[src/rtl/lx32_regfile.sv]
// lx32_regfile: LX32 integer register file with one write port and two registered read ports.
// x0 is hard-wired to zero.
// Define LX32_REGFILE_BYPASS_EN to forward a same-edge write to a colliding read.
module lx32_regfile #(
  parameter int XLEN  = 32,
  parameter int NREGS = 32,
  parameter int AW    = $clog2(NREGS)
) (
  input  logic            clk,
  input  logic            rst_n,
  input  logic            we,
  input  logic [AW-1:0]   waddr,
  input  logic [XLEN-1:0] wdata,
  input  logic            re_a,
  input  logic [AW-1:0]   raddr_a,
  output logic [XLEN-1:0] rdata_a,
  input  logic            re_b,
  input  logic [AW-1:0]   raddr_b,
  output logic [XLEN-1:0] rdata_b
);
  logic [XLEN-1:0] mem [NREGS];
  logic [XLEN-1:0] rd_a, rd_b;
  logic            wr;
  assign wr = we && waddr != '0;
`ifdef LX32_REGFILE_BYPASS_EN
  assign rd_a = raddr_a == '0 ? '0 : (wr && raddr_a == waddr) ? wdata : mem[raddr_a];
  assign rd_b = raddr_b == '0 ? '0 : (wr && raddr_b == waddr) ? wdata : mem[raddr_b];
`else
  assign rd_a = raddr_a == '0 ? '0 : mem[raddr_a];
  assign rd_b = raddr_b == '0 ? '0 : mem[raddr_b];
`endif
  // Storage: writes to x0 are dropped, reset clears every entry.
  always_ff @(posedge clk or negedge rst_n)
    if (!rst_n)
      for (int i = 0; i < NREGS; i++) mem[i] <= '0;
    else if (wr)
      mem[waddr] <= wdata;
  // Read ports: each output updates only when its enable is set, otherwise holds.
  always_ff @(posedge clk or negedge rst_n)
    if (!rst_n) begin
      rdata_a <= '0;
      rdata_b <= '0;
    end else begin
      if (re_a) rdata_a <= rd_a;
      if (re_b) rdata_b <= rd_b;
    end
endmodule

[config.mk]
export PLATFORM = asap7
export DESIGN_NAME = lx32_regfile
export DESIGN_NICKNAME = d
export VERILOG_FILES = /design/src/rtl/lx32_regfile.sv
export SDC_FILE = /design/constraint.sdc
export NUM_CORES = 2
export LEC_CHECK = 0
export BUFFER_PORTS_ARGS = -buffer_cell BUFx4_ASAP7_75t_R
export CORE_MARGIN = 1
export CORE_UTILIZATION = 50
export CORNER = BC
export DETAILED_ROUTE_END_ITERATION = 8
export PLACE_DENSITY = 0.71
export REMOVE_ABC_BUFFERS = 1
export SYNTH_ARGS = -nofsm -noshare
export SYNTH_HDL_FRONTEND = slang
export SYNTH_SLANG_ARGS = --single-unit
[constraint.sdc]
# times in ps, capacitances in fF
create_clock -name clk -period 190 [get_ports clk]
set_input_delay 38 -clock clk [delete_from_list [all_inputs] [get_ports clk]]
set_output_delay 38 -clock clk [all_outputs]
set_load 3 [all_outputs]
# == Word-level counts from Yosys, hierarchy flattened ==
# Cells that the tools add are included.
# op_classes
n_bitwise,3
muxes,11
n_lt_le_gt_ge,4
n_reduce_logical,5
# ops
cell,n
bitwise mux 1024 bit,1
binary-select mux 32 bit (select 5 bit),2
two-way mux 32 bit,7
demux 32 bit (select 5 bit),1
">= comparator 6 bit, second input constant",3
NOT 5 -> 6 bit,3
logical NOT 5 bit,2
"less-than comparator 6 x 1 -> 1 bit, second input constant",1
nonzero test 5 bit,1
logical AND 1 bit,2
# totals
input_bits,52
out_inout_bits,64
ff_bits,1088
elab_cells,57

# == Longest topological paths before layout ==
# depth
word_depth,6
depth_mapped,10
mapped_depth_nobuf,6

# == Worst setup path after synthesis ==
# No wires, ideal clock.
# synth_timing
kind,in2reg
start,input port raddr_a[0]
end,register rdata_a[17]
setup_ps,14.9
t_arrival_ps,195.9
path_slack_ps,-20.8
path_buffers,4
cell_stages,9
t_required_ps,175.1
cell_sequence,BUFx6f > BUFx3 > BUFx3 > BUFx2 > OA211x2 > OAI21x1 > OA211x2 > NOR2x1 > AO221x1
# synth_via
elab_chain_len,5
word_cells_on_any_way,6
cone_classes,mux: 4; bitwise: 1; reduce/logical: 1
# synth_rtl
item,line_no,rtl
start: declaration,15,"input logic [AW-1:0] raddr_a,"
NOT 5 -> 6 bit (implied by the code),29,assign rd_a = raddr_a == '0 ? '0 : mem[raddr_a];
binary-select mux 32 bit (select 5 bit),29,
two-way mux 32 bit (implied by the code) (2 in a row),29,
two-way mux 32 bit *,29,
end signal: assignment,44,if (re_a) rdata_a <= rd_a;
end: declaration,16,"output logic [XLEN-1:0] rdata_a,"
# Every way passes the cells marked *; elsewhere a longest branch is shown, timed or not. The select of a mux whose other input is x is not followed.
# A chain may end at the register's enable or synchronous reset.

# == Worst setup path after layout ==
# layout_timing
start,register rdata_b[28]
end,output port rdata_b[28]
# layout_rtl
item,line_no,rtl
start: declaration,19,output logic [XLEN-1:0] rdata_b
start signal: assignment,45,if (re_b) rdata_b <= rd_b;
# No word-level cell between the ends.

==> metrics.md <==
| Metric | Value |
|---|---|
| Final nets | 8544 |
| CTS Buffer Depth | 3 |
| Mapped Cells | 7150 |
| H-tree levels | 2 |
| Final hold vios | 0 |
| Share of layout cells above drive strength 1 | 30.5% |
| CTS buffer count | 56 |
| Min-delay worst type | input pin to flop |
| Failing checks | setup timing |
| Final Cycle Share | 103% |
| WL/cell | 3.06 µm |
| Maxcap violations | 0 |
| Yosys reg bits | 1056 |
| Placed cell area | 1040 µm² |
| Syn_area_per_cell | 0.132 µm² |
| Chip width | 45.5 µm |
| First-pass GRT wire length | 39.3 mm |
| LEAKAGE | 585 nW |
| CP max FO | 2 |
| Worst Max-Slew Pin Slew | 113 ps |
| Startpoint types | flop |
| Largest net degree at the start of global routing | 56 |
| Antenna diodes | 0 |
| Synth unique cells | 32 |
| Ys flop type | DFFASRHQNx1 |
| Post-synth ARST share | 100% |
| Ys Warns | 1 |
| DR pass1 iterations | 5 |
| TritonCTS clock tree | built |
| GRT Util Overall | 15.3% |
| I/O pin cnt | 116 |
| Slew headroom | 64.8% |
| Worst reg2reg path endpoint | rdata_a[20]$_DFFE_PN0P_ |
| Worst VDD drop | 24.7 mV |
| Setup repair after global routing missed its margin | true |
| Worst setup EP type | output pin |
| CTS sink cnt | 1056 |
| Later-pin clock latency in the skew report | 82 ps |
| Root Buffer | BUFx16f |
| Final WL | 27.3 mm |
| Design Area, Final | 1090 µm² |
| Worst r2r path cells | 6 |
| CP Launch Point | rdata_b[28]$_DFFE_PN0P_ |
| Die Ht | 45.5 µm |
| Die area | 2070 µm² |
| Rows | 160 |
| Final setup margin | -5.51 ps |
| Core area | 1880 µm² |
| Routability cong. | 0.616 |
| Post-Syn Area | 945 µm² |
| M3 wire len | 14.0 mm |
| DRC Markers | 0 |
| Clk pin slew, worst setup/hold paths | 24 ps |
| Final Critical Period | 196 ps |
| PD cells | 27000 nW/µm² |
| WP data required | 152 ps |
| P&R area growth vs syn | 15.3% |
| R2r startpoint | mem[884]$_DFFE_PN0P_ |
| Number of global-route vias before repair | 64292 |
| WS Path Type | flop to output pin |
| Wl on M2 | 8.60 mm |
| Critical Path AT | 158 ps |
| Antenna violation net count after detailed routing | 0 |
| Pre-CTS setup slack | -68.1 ps |
| Crit path capture | rdata_b[28] |
| Initial Utilization | 50.4% |
| Wire length on M4 | 4.24 mm |
| Final setup vio count | 11 |
| Fmax | 5110 MHz |
| Sequential-to-total area share from yosys stat | 42.3% |
| PortBufs | 115 |
| Via density | 8.46 |
| Drt first-iter violations | 2308 |
| Hold Path Depth | 4 |
| Hpwl dp | 18.7 mm |
| Slew Viols, Final | 0 |
| Status | complete, but fails checks |
| Global route overflow | 0 |
| Vias | 75595 |
| R2R Setup Slk | 6 ps |
| Clock skew | 9.12 ps |
[Yosys cell counts (3+ instances only)]
cell type	number	area share [%]
OAI21x1	144	1.8
NAND2x1	644	6.0
OA211x2	908	11
INVx1	485	2.2
OA33x2	10	0.15
OAI22x1	3	0.046
BUFx3	45	0.42
BUFx4f	7	0.086
INVx2	3	0.019
AOI22x1	5	0.077
AO32x1	10	0.12
OR4x1	34	0.37
AO21x1	1339	12
AOI21x1	13	0.16
OA21x2	139	1.5
AND2x2	209	1.9
AND3x1	21	0.19
AND4x1	7	0.076
AO222x2	44	0.81
NOR2x1	1084	10
BUFx2	661	5.1
AO221x1	45	0.69
OR3x1	59	0.55
NOR2x2	6	0.093
BUFx6f	10	0.15
DFFASRHQNx1	1056	42
OR2x2	154	1.4
[worst min-delay path by stage]
stage | from | end | slack [ps]
6_report | wdata[18] | mem[818]$_DFFE_PN0P_ | 7
4_1_cts | wdata[8] | mem[648]$_DFFE_PN0P_ | 0.02
5_1_grt | wdata[14] | mem[494]$_DFFE_PN0P_ | 3
3_5_place_dp | rst_n | mem[351]$_DFFE_PN0P_ | 44
3_3_place_gp | rst_n | mem[383]$_DFFE_PN0P_ | 44
2_1_floorplan | rst_n | mem[0]$_DFFE_PN0P_ | 21
[repair_timing]
action / 4_1_cts / 5_1_grt
resized for setup: 178 / 29
setup buffers: 22 / 19
pin swaps: 0 / 4
endpoints found under the setup margin: 64 / 84
hold endpoints to repair: 1221 / 0
gates cloned: 0 / 7
hold buffers: 97 / 0
[flip-flops by register name, summed over array words and instances (netlist names)]
name,cells
mem,992
rdata_a,32
rdata_b,32
[layout make-up]
type                       count  area [µm²]
fill                        9450         786
sequential                  1056         400
inverter                     488        22.4
clock buffer                  77        28.4
tie                         1056        46.2
timing repair buffer         954         109
multi-input combinational   4880         469
clock inverter                28        3.08
tap                          401        11.7
[stage by stage]
| stage | power [mW] | TNS (ps) | std cells | hold slack [ps] | utilization, % |
|---|---|---|---|---|---|
| final | 29.5 | -15.4 | 8940 | 6.57 | 58.1 |
| after global routing | 30.1 | -302 | 8940 | 3.43 | 58.1 |
| after CTS | 29.3 | -560 | 8914 | 0.0217 | 57.9 |
| after detailed placement | 21.4 | -14603 | 8690 | 44.1 | 55.5 |
| after global placement | 21.3 | -13644 | 8690 | 43.8 | 55.5 |
| after floorplan | 19.3 | -53278 | 7480 | 21.1 | - |
[where the power goes]
| group | switching (mW) | internal [mW] |
|---|---|---|
| logic | 3.96 | 5.23 |
| registers | 2.10 | 10.3 |
| clock network | 3.22 | 4.60 |
| total | 9.28 | 20.2 |
[critical path, cell delays in order (launching register included)]
cell and delay, ps:
DFFASRHQNx1 44, INVx2 14, BUFx6f 16
[cells in the final DEF, fill, tap and decap left out, types with 5 or more instances in the layout]
cell type,count
AOI22x1,5
OA21x2,139
BUFx3,385
DFFASRHQNx1,1056
AND4x2,7
BUFx4,45
BUFx12,15
OAI21x1,144
INVx5,10
AO32x1,10
NOR2x1,1082
AOI21x1,13
INVx4,9
AO222x2,44
TIEHIx1,1056
OR2x2,154
AO221x1,45
BUFx16f,7
OR4x1,34
OA211x2,908
NAND2x1,644
INVx1,424
BUFx24,53
AND2x2,209
BUFx6f,405
BUFx2,100
AO21x1,1339
INVx3,8
OA33x2,10
BUFx8,6
AND3x1,20
OR3x1,59
BUFx4f,7
INVx2,60
NOR2x2,8
[metal layers]
metal	global-route usage (%)	vias to the layer above	part of all wire, %
M1	-	25920	-
M3	32.9	6622	51
M4	3.15	444	16
M2	36.2	42593	31
M7	0	-	0
M5	2.11	16	1.9
M6	0	0	0.037
[cells by family (layout without fill, tap and decap cells)]
logic type,Yosys count,after routing,synth area share [%]
AO/OA/AOI/OAI,2660,2660,28.9
AND/OR/NAND/NOR,2220,2220,20.7
buffers and inverters,1213,1547,8.06
flip-flops,1056,1056,42.3
other,1,1056,0.00463
Note: power is estimated with default switching activity, not from simulation.
